**config.mk**
```make
export PLATFORM = asap7
export DESIGN_NAME = bounce_counter_p
export DESIGN_NICKNAME = d
export VERILOG_FILES = /design/src/rtl/bounce_counter_pkg.sv /design/src/rtl/bounce_next_state.sv /design/src/rtl/bounce_counter_p.sv
export SDC_FILE = /design/constraint.sdc
export NUM_CORES = 1
export LEC_CHECK = 0
export BUFFER_PORTS_ARGS = -buffer_cell BUFx2_ASAP7_75t_R
export CAP_MARGIN = 20
export CORE_MARGIN = 1
export CORE_UTILIZATION = 40
export CORNER = TC
export CTS_CLUSTER_SIZE = 24
export DETAILED_ROUTE_END_ITERATION = 10
export PLACE_DENSITY = 0.59
export SYNTH_ARGS = -nofsm -noshare
export SYNTH_HDL_FRONTEND = slang
export SYNTH_HIERARCHICAL = 1
export SYNTH_MINIMUM_KEEP_SIZE = 0
export SYNTH_SLANG_ARGS = --single-unit
```
**constraint.sdc**
```tcl
# times in ps, capacitances in fF
create_clock -name clock -period 790 [get_ports clock]
set_clock_uncertainty 20 [all_clocks]
set_input_delay 0 -clock clock [delete_from_list [all_inputs] [get_ports clock]]
set_output_delay 0 -clock clock [all_outputs]
set_load 2 [all_outputs]
```
**src/rtl/bounce_counter_pkg.sv**
```systemverilog
// Shared types and helpers for the parametrised up/down/bounce counter.
package bounce_counter_pkg;

  typedef enum logic [1:0] {
    MODE_UP     = 2'd0,
    MODE_DOWN   = 2'd1,
    MODE_BOUNCE = 2'd2,
    MODE_HOLD   = 2'd3
  } cnt_mode_t;

  // Width of the dwell counter: enough to hold DWELL, never narrower than 1 bit.
  function automatic int dwell_width(input int dwell);
    int w;
    w = $clog2(dwell + 1);
    return (w < 1) ? 1 : w;
  endfunction

endpackage

```
**src/rtl/bounce_next_state.sv**
```systemverilog
// Combinational next-state logic: given the current count/dir/dwell and the
// limits, computes what the counter becomes on an enabled edge.
module bounce_next_state
  import bounce_counter_pkg::*;
#(
  parameter int WIDTH = 4,
  parameter int DWELL = 1,
  parameter int DW    = dwell_width(DWELL)
) (
  input  logic [WIDTH-1:0] i_count,
  input  logic             i_dir,
  input  logic [DW-1:0]    i_dwell,
  input  cnt_mode_t        i_mode,
  input  logic [WIDTH-1:0] i_lo,
  input  logic [WIDTH-1:0] i_hi,
  output logic [WIDTH-1:0] o_count,
  output logic             o_dir,
  output logic [DW-1:0]    o_dwell,
  output logic             o_turn
);

  logic w_out_of_range;
  logic w_dir_eff;
  logic w_at_ahead;

  assign w_out_of_range = (i_count < i_lo) || (i_count > i_hi);
  assign w_dir_eff      = (i_mode == MODE_UP)   ? 1'b0 :
                          (i_mode == MODE_DOWN) ? 1'b1 : i_dir;
  assign w_at_ahead     = i_dir ? (i_count == i_lo) : (i_count == i_hi);

  always_comb begin
    // NOTE: every output gets a default first so no path can infer a latch.
    o_count = i_count;
    o_dir   = i_dir;
    o_dwell = i_dwell;
    o_turn  = 1'b0;

    if (i_mode != MODE_HOLD) begin
      o_dir   = w_dir_eff;
      o_dwell = '0;
      if (w_out_of_range) begin
        o_count = w_dir_eff ? i_hi : i_lo;
      end else if (i_lo == i_hi) begin
        o_count = i_count;
      end else begin
        case (i_mode)
          MODE_UP: begin
            if (i_count == i_hi) begin
              o_count = i_lo;
              o_turn  = 1'b1;
            end else begin
              o_count = i_count + WIDTH'(1);
            end
          end
          MODE_DOWN: begin
            if (i_count == i_lo) begin
              o_count = i_hi;
              o_turn  = 1'b1;
            end else begin
              o_count = i_count - WIDTH'(1);
            end
          end
          default: begin
            // Bounce: dwell at the endpoint ahead, then reverse and step away.
            if (w_at_ahead && (i_dwell < DW'(DWELL))) begin
              o_count = i_count;
              o_dwell = i_dwell + DW'(1);
            end else if (w_at_ahead) begin
              o_dir   = ~i_dir;
              o_count = i_dir ? (i_count + WIDTH'(1)) : (i_count - WIDTH'(1));
              o_turn  = 1'b1;
            end else begin
              o_count = i_dir ? (i_count - WIDTH'(1)) : (i_count + WIDTH'(1));
            end
          end
        endcase
      end
    end
  end

endmodule

```
**src/rtl/bounce_counter_p.sv**
```systemverilog
// Parametrised wrap/bounce/hold counter with runtime limits, endpoint dwell,
// synchronous load and status flags.
module bounce_counter_p
  import bounce_counter_pkg::*;
#(
  parameter int WIDTH = 4,
  parameter int DWELL = 1
) (
  input  logic             clock,
  input  logic             reset,
  input  logic             en,
  input  logic [1:0]       mode,
  input  logic [WIDTH-1:0] lo,
  input  logic [WIDTH-1:0] hi,
  input  logic             load,
  input  logic [WIDTH-1:0] load_val,
  output logic [WIDTH-1:0] count,
  output logic             dir,
  output logic             at_lo,
  output logic             at_hi,
  output logic             turn,
  output logic             cfg_err
);

  localparam int DW = dwell_width(DWELL);

  logic [WIDTH-1:0] r_count;
  logic             r_dir;
  logic [DW-1:0]    r_dwell;
  logic             r_turn;
  cnt_mode_t        r_prev_mode;

  cnt_mode_t        w_mode;
  logic             w_cfg_err;
  logic [DW-1:0]    w_dwell_eff;
  logic [WIDTH-1:0] w_nxt_count;
  logic             w_nxt_dir;
  logic [DW-1:0]    w_nxt_dwell;
  logic             w_nxt_turn;

  assign w_mode    = cnt_mode_t'(mode);
  assign w_cfg_err = (lo > hi);
  // A mode change discards any partially accumulated endpoint dwell.
  assign w_dwell_eff = (w_mode != r_prev_mode) ? '0 : r_dwell;

  bounce_next_state #(
    .WIDTH (WIDTH),
    .DWELL (DWELL),
    .DW    (DW)
  ) u_next (
    .i_count (r_count),
    .i_dir   (r_dir),
    .i_dwell (w_dwell_eff),
    .i_mode  (w_mode),
    .i_lo    (lo),
    .i_hi    (hi),
    .o_count (w_nxt_count),
    .o_dir   (w_nxt_dir),
    .o_dwell (w_nxt_dwell),
    .o_turn  (w_nxt_turn)
  );

  // NOTE: sequential state uses non-blocking assignments so every register
  // samples the pre-edge values regardless of statement order.
  always_ff @(posedge clock or negedge reset) begin
    if (!reset) begin
      r_count     <= '0;
      r_dir       <= 1'b0;
      r_dwell     <= '0;
      r_turn      <= 1'b0;
      r_prev_mode <= MODE_UP;
    end else begin
      r_prev_mode <= w_mode;
      r_turn      <= 1'b0;
      if (load) begin
        r_count <= load_val;
        r_dwell <= '0;
      end else if (w_cfg_err || !en) begin
        r_dwell <= w_dwell_eff;
      end else begin
        r_count <= w_nxt_count;
        r_dir   <= w_nxt_dir;
        r_dwell <= w_nxt_dwell;
        r_turn  <= w_nxt_turn;
      end
    end
  end

  assign count   = r_count;
  assign dir     = r_dir;
  assign turn    = r_turn;
  assign at_lo   = (r_count == lo);
  assign at_hi   = (r_count == hi);
  assign cfg_err = w_cfg_err;

endmodule

```
==> out/summary.md, run 1 <==
Timing
• **setup TNS** 0 ps
• **max_slew headroom** 61.4%
• **final count of negative-setup-slack endpoints** 0
• **number of pins exceeding their max-slew limit in the final report** 0
• **final clock period utilization by the worst path** 70.1%
• **fmax** 1.81 GHz
• **unrepaired setup endpoints after global routing** false
• **minimum clock period** 554 ps
• **crit path setup slack, layout** 236 ps
• **final hold violation count** 0
• **slew at the pin with the worst max-slew slack** 124 ps

Die
• **floorplan row count** 30
• **Die Y-Extent** 10.4 um
• **core area** 67.4 um^2
• **Die X-Extent** 10.4 um
• **starting density of the core** 41.7%
• **area enclosed by the die boundary** 108 um^2
• **number of I/O pins** 27

Route
• **wire length per cell after detailed routing** 1.80 um
• **starting DRC count in detailed routing** 60
• **# DRC** 0
• **M3 WL** 309 um
• **vias per inst** 6.56
• **WL M2** 265 um
• **residual antenna-violating net count after detailed routing** 0
• **vias after detailed routing** 2335
• **wire length after detailed routing** 640 um
• **total length of routed M4 wires** 50 um
• **number of detailed-routing iterations run before antenna repair** 3

Worst setup path
• **Data arrival, critical path** 556 ps
• **startpoint types** flip-flop
• **critical path endpoint category** flip-flop
• **setup slack of the worst register-to-register path** 236 ps
• **maximum fanout encountered on the critical timing path** 10
• **WP data required** 793 ps
• **classification of the worst setup path** reg -> reg

Power
• **Cell Int Power** 0.0536 mW
• **fraction of power spent switching nets** 43.9%
• **share of power burned in combinational logic** 75.3%
• **power spent charging and discharging nets** 0.0419 mW
• **Peak supply drop** 0.570 mV
• **P per Cell Area** 2940 mW/mm^2
• **sequential cell fraction of total power** 14.1%
• **Tot Pwr** 0.0955 mW
• **leakage** 23.9 nW
• **part of the total power dissipated in the clock network** 10.6%

Yosys
• **number of flip-flops and latches in the synthesized netlist** 9
• **mean post-synth cell area** 0.115 um^2
• **warning count from the yosys run** 33
• **Distinct cells, synth** 42
• **dominant synthesized flop cell** DFFASRHQNx1_ASAP7_75t_R
• **sequential fraction of the synthesis area** 12.1%
• **gate count after technology mapping** 245
• **cell area after technology mapping** 28.1 um^2
• **Synth async-reset ratio** 100%
• **top cell type by total area after synthesis** DFFASRHQNx1_ASAP7_75t_R
• **area share of the largest cell type after synthesis** 12.1%
• **cells taking the most area after synthesis** DFFASRHQNx1_ASAP7_75t_R (12%), XNOR2x2_ASAP7_75t_R (8.0%), AO21x1_ASAP7_75t_R (6.8%)

GRT
• **largest net degree at the start of global routing** 20
• **first-pass GRT wire length** 1060 um
• **number of global-route vias before repair** 2221
• **Tot GR Track Use** 7.41%
• **Remaining Overflow, GRT** 0

Finish
• **most common cell after layout, fill and taps aside** BUFx2_ASAP7_75t_R
• **count of placed standard cells in the final layout, fillers left out** 356
• **diode count** 0
• **relative area change from synthesis to final layout** 15.6%
• **fraction of final layout cells sized beyond drive strength 1** 47.0%
• **commonest cells after routing, fill and taps aside** BUFx2_ASAP7_75t_R (58), INVx1_ASAP7_75t_R (28), AO21x1_ASAP7_75t_R (22), AND2x2_ASAP7_75t_R (20), NAND2x1_ASAP7_75t_R (18)
• **net count reported at finish** 315
• **number of filler instances in the final layout** 375

Placed design
• **worst setup timing slack at the placement stage** 272 ps
• **number of buffers inserted by port buffering** 26
• **detailed placement HPWL** 473 um
• **weighted congestion at the end of routability-driven global placement** 0.528
• **placed cell count** 324

Clock tree
• **post-CTS setup repair buffer count** 0
• **H-Tree Depth** 1
• **total of cells resized after clock tree synthesis** 0
• **TritonCTS buffer count** 3
• **clock root buffer master** BUFx2_ASAP7_75t_R
• **TritonCTS clock tree** built
• **Clock Tree Buf Depth** 2
• **TritonCTS sink count** 9
• **clock latency of the later-clocked register in the worst-skew pair** 40 ps
• **number of hold buffers added after CTS** 28
• **Clock transition at path regs** 20 ps

Hold path
• **HP Class** in -> reg

Run status
• **outcome** complete, no violations

Flow run
• **Max Cap Violations** 0

## power by group through the flow
stage | registers (mW) | logic (mW) | clock network (mW)
6_report | 0.0135 | 0.0719 | 0.0102
5_1_grt | 0.0136 | 0.0754 | 0.0110
4_1_cts | 0.0135 | 0.0719 | 0.0105
3_5_place_dp | 0.0137 | 0.0683 | 0
3_3_place_gp | 0.0137 | 0.0684 | 0
2_1_floorplan | 0.0135 | 0.0626 | 0
## synth_stat cells, drive strengths merged, types with 2 or more instances
master     number
AND2           20
AND3           10
AND4            9
AND5            2
AO21           22
AO22            2
AO32            6
AOI21           8
AOI22           2
BUF            15
DFFASRHQN       9
INV            30
MAJ             2
NAND2          18
NOR2           12
NOR3            2
OA21            8
OA211          14
OAI21           2
OR2             3
OR3             8
OR4             3
XNOR2          19
XOR2           11
## flip-flops by register name, summed over array words and instances, names as in the netlist
name         count
count            4
dir              1
r_dwell          1
r_prev_mode      2
turn             1
## routing by layer
metal | up-vias | part of all wire [%] | global-route usage (%)
M1 | 933 | - | -
M2 | 1274 | 41 | 17.9
M3 | 114 | 48 | 14.8
M4 | 14 | 7.8 | 1.71
M5 | 0 | 2.2 | 1.28
M6 | 0 | 0 | 0
M7 | - | 0 | 0
## cell families after synthesis
logic type,Yosys count,share of synthesized area [%]
other,1,0.156
xor gates and xnor gates,30,17.4
AOI/OAI and AO/OA,70,27.9
buffers and inverters,45,11.7
and+or+nand+nor,88,29.8
adders and majority gates,2,0.985
DFF,9,12.1
## worst max-delay path: stages (launching register included)
cell and delay [ps]:
DFFASRHQNx1_ASAP7_75t_R 74, INVx1_ASAP7_75t_R 56, INVx1_ASAP7_75t_R 49, OA211x2_ASAP7_75t_R 52, AO21x1_ASAP7_75t_R 22, OR4x1_ASAP7_75t_R 61, NOR2x1_ASAP7_75t_R 22, OA33x2_ASAP7_75t_R 30
OA21x2_ASAP7_75t_R 22, INVx1_ASAP7_75t_R 7, OA211x2_ASAP7_75t_R 30, AO32x1_ASAP7_75t_R 32, BUFx2_ASAP7_75t_R 21, AOI21x1_ASAP7_75t_R 11, BUFx2_ASAP7_75t_R 19
## final timing paths
path                       startpoint             end  cells past startpoint
min in group asynchronous       reset            turn                      6
max in group asynchronous       reset        count[3]                      6
max                          count[2]        count[3]                     14
min                           mode[0]  r_prev_mode[0]                      3
max reg2reg                  count[2]        count[3]                     14
min reg2reg                  count[2]        count[2]                      3
## through the flow
stage	instance area, um^2	util (%)	hold slack (ps)
after floorplan	28.5	-	-41.2
after global placement	30.2	44.8	-18.1
after detailed placement	30.2	44.8	-17.9
after CTS	32.5	48.2	2.47
after global routing	32.5	48.2	3.92
final	32.5	48.2	2.32
## layout make-up
type / count / area [um^2] / area share [%]
flip-flops and latches: 9 / 3.41 / 10.5
clock buffers: 4 / 0.292 / 0.897
tie cells: 9 / 0.394 / 1.21
multi-input cells: 190 / 21.4 / 65.8
well taps: 60 / 1.75 / 5.38
inverters: 30 / 1.34 / 4.13
repair buffers: 54 / 3.94 / 12.1
Power figures use the tool's default switching activity.
==> run 2: changes to the inputs <==
- clock period: 790 -> 564 ps (I/O delays scaled with it)
==> run 2 against run 1 <==
Sequential cell count unchanged. Wire length increased by 2.3%. Sequential share of layout area is essentially flat. Worst setup slack lost 210 ps. Utilization up 0.19 points. Via count is 1.4% higher. Critical path type unchanged. Non-clock buffer count grew 1. Fmax up 3.3%. Global-route usage about the same. Final area up 0.40%.
==> out/summary.md, run 2 (synthesized netlist as in run 1, its figures left out) <==
Run status
• **outcome** complete, no violations

Timing
• **final clock period utilization by the worst path** 95.0%
• **number of pins exceeding their max-slew limit in the final report** 0
• **final count of negative-setup-slack endpoints** 0
• **max_slew headroom** 69.8%
• **unrepaired setup endpoints after global routing** false
• **setup TNS** 0 ps
• **fmax** 1.87 GHz
• **slew at the pin with the worst max-slew slack** 96.8 ps
• **minimum clock period** 536 ps
• **final hold violation count** 0

Finish
• **number of filler instances in the final layout** 371
• **flip-flop count of the largest register, all copies and words added** 4
• **relative area change from synthesis to final layout** 16.1%
• **area of all placed cells without fillers** 32.6 um^2
• **fraction of final layout cells sized beyond drive strength 1** 47.1%
• **most common cell after layout, fill and taps aside** BUFx2_ASAP7_75t_R
• **net count reported at finish** 316
• **commonest cells after routing, fill and taps aside** BUFx2_ASAP7_75t_R (55), INVx1_ASAP7_75t_R (28), AO21x1_ASAP7_75t_R (22), AND2x2_ASAP7_75t_R (20), NAND2x1_ASAP7_75t_R (18)
• **diode count** 0

Hold path
• **HP Class** in -> reg

Clock tree
• **Clock Tree Buf Depth** 2
• **total of cells resized after clock tree synthesis** 0
• **H-Tree Depth** 1
• **TritonCTS clock tree** built
• **post-CTS setup repair buffer count** 0
• **clock root buffer master** BUFx2_ASAP7_75t_R
• **Clock transition at path regs** 20 ps
• **TritonCTS sink count** 9
• **number of hold buffers added after CTS** 25
• **clock latency of the later-clocked register in the worst-skew pair** 40 ps
• **TritonCTS buffer count** 3

Route
• **residual antenna-violating net count after detailed routing** 0
• **wire length after detailed routing** 655 um
• **# DRC** 0
• **vias after detailed routing** 2367
• **number of detailed-routing iterations run before antenna repair** 3
• **vias per inst** 6.63
• **starting DRC count in detailed routing** 30
• **wire length per cell after detailed routing** 1.83 um

Power
• **part of the total power dissipated in the clock network** 10.5%
• **Peak supply drop** 0.759 mV
• **power spent charging and discharging nets** 0.0593 mW
• **Cell Int Power** 0.0762 mW
• **share of power burned in combinational logic** 75.6%
• **P per Cell Area** 4150 mW/mm^2
• **leakage** 24.1 nW
• **fraction of power spent switching nets** 43.7%
• **sequential cell fraction of total power** 13.9%

GRT
• **first-pass GRT wire length** 1040 um
• **largest net degree at the start of global routing** 20
• **Remaining Overflow, GRT** 0
• **Tot GR Track Use** 7.39%
• **number of global-route vias before repair** 2159

Placed design
• **Post-DP Area** 30.5 um^2
• **weighted congestion at the end of routability-driven global placement** 0.538
• **detailed placement HPWL** 494 um
• **number of buffers inserted by port buffering** 26

Worst setup path
• **Data arrival, critical path** 542 ps
• **delay contributed by the slowest stage of the critical path** 74 ps
• **Worst path most repeated cell** INVx1_ASAP7_75t_R
• **startpoint types** flip-flop
• **Cell Chain, Critical Path** INVx1 > INVx1 > OA211x2 > AO21x1 > OR4x1 > NOR2x1 > OA33x2 > OA21x2 > INVx1 > OA211x2 > AO32x1 > BUFx2 > AOI21x1 > BUFx2
• **critical path endpoint category** flip-flop
• **WP data required** 570 ps
• **maximum fanout encountered on the critical timing path** 9
• **cell with the largest stage delay on the worst path** DFFASRHQNx1_ASAP7_75t_R
• **classification of the worst setup path** reg -> reg

Flow run
• **Max Cap Violations** 0

Die
• **floorplan row count** 30
• **number of I/O pins** 27
• **Die X-Extent** 10.4 um
• **core area** 67.4 um^2
• **starting density of the core** 41.7%
• **area enclosed by the die boundary** 108 um^2
• **Die Y-Extent** 10.4 um

-- run 2: cell types whose count changed in the layout (fill, tap and decap cells not counted) --
cell               before  now
BUFx3_ASAP7_75t_R       0    4
BUFx2_ASAP7_75t_R      58   55
-- run 2: path summary, 6_finish.rpt --
path / from / end / slack [ps] / cells after the start
setup / recovery: count[3] / count[3] / 28 / 14
min in group asynchronous: reset / count[1] / 13 / 6
hold reg to reg: count[2] / count[2] / 83 / 3
setup reg to reg: count[3] / count[3] / 28 / 14
max in group asynchronous: reset / r_prev_mode[0] / 493 / 6
hold / removal: mode[0] / r_prev_mode[0] / 3 / 3
-- run 2: routing by layer --
layer | global-route usage (%) | wire length (um)
M7 | 0 | 0
M6 | 0 | 0
M5 | 1.43 | 14
M4 | 1.67 | 56
M3 | 14.2 | 309
M2 | 18.4 | 275
-- run 2: through the flow --
stage | cells | hold slack, ps | power, mW | setup WS (ps) | util [%]
4_1_cts | 357 | 2.36 | 0.136 | 29.9 | 48.4
3_5_place_dp | 328 | -17.0 | 0.117 | 58.3 | 45.3
5_1_grt | 357 | 3.72 | 0.141 | 11.2 | 48.4
3_3_place_gp | 328 | -17.3 | 0.117 | 53.3 | 45.3
2_1_floorplan | 253 | -41.2 | 0.106 | 106 | -
6_report | 357 | 3.17 | 0.136 | 28.3 | 48.4
-- run 2: final cells by class --
class	count	area, um^2	share of cell area (%)
clock buffers	4	0.292	0.894
flip-flops and latches	9	3.41	10.5
tie cells	9	0.394	1.21
well taps	60	1.75	5.36
inverters	30	1.34	4.11
repair buffers	55	4.07	12.5
multi-input cells	190	21.4	65.5
-- run 2: worst max-delay path: cells and delay by family (launching register included) --
family / cells / cell delay [ps]
AO/OA/AOI/OAI: 7 / 193
AND/OR/NAND/NOR: 2 / 82
flip-flops: 1 / 74
buffers and inverters: 5 / 148
-- run 2: power groups by stage --
stage | Sequential (mW) | Combinational, mW | Clock (mW)
floorplan | 0.0188 | 0.0876 | 0
global placement | 0.0192 | 0.0982 | 0
detailed placement | 0.0192 | 0.0979 | 0
CTS | 0.0189 | 0.102 | 0.0145
global route | 0.0190 | 0.107 | 0.0152
finish | 0.0189 | 0.102 | 0.0142
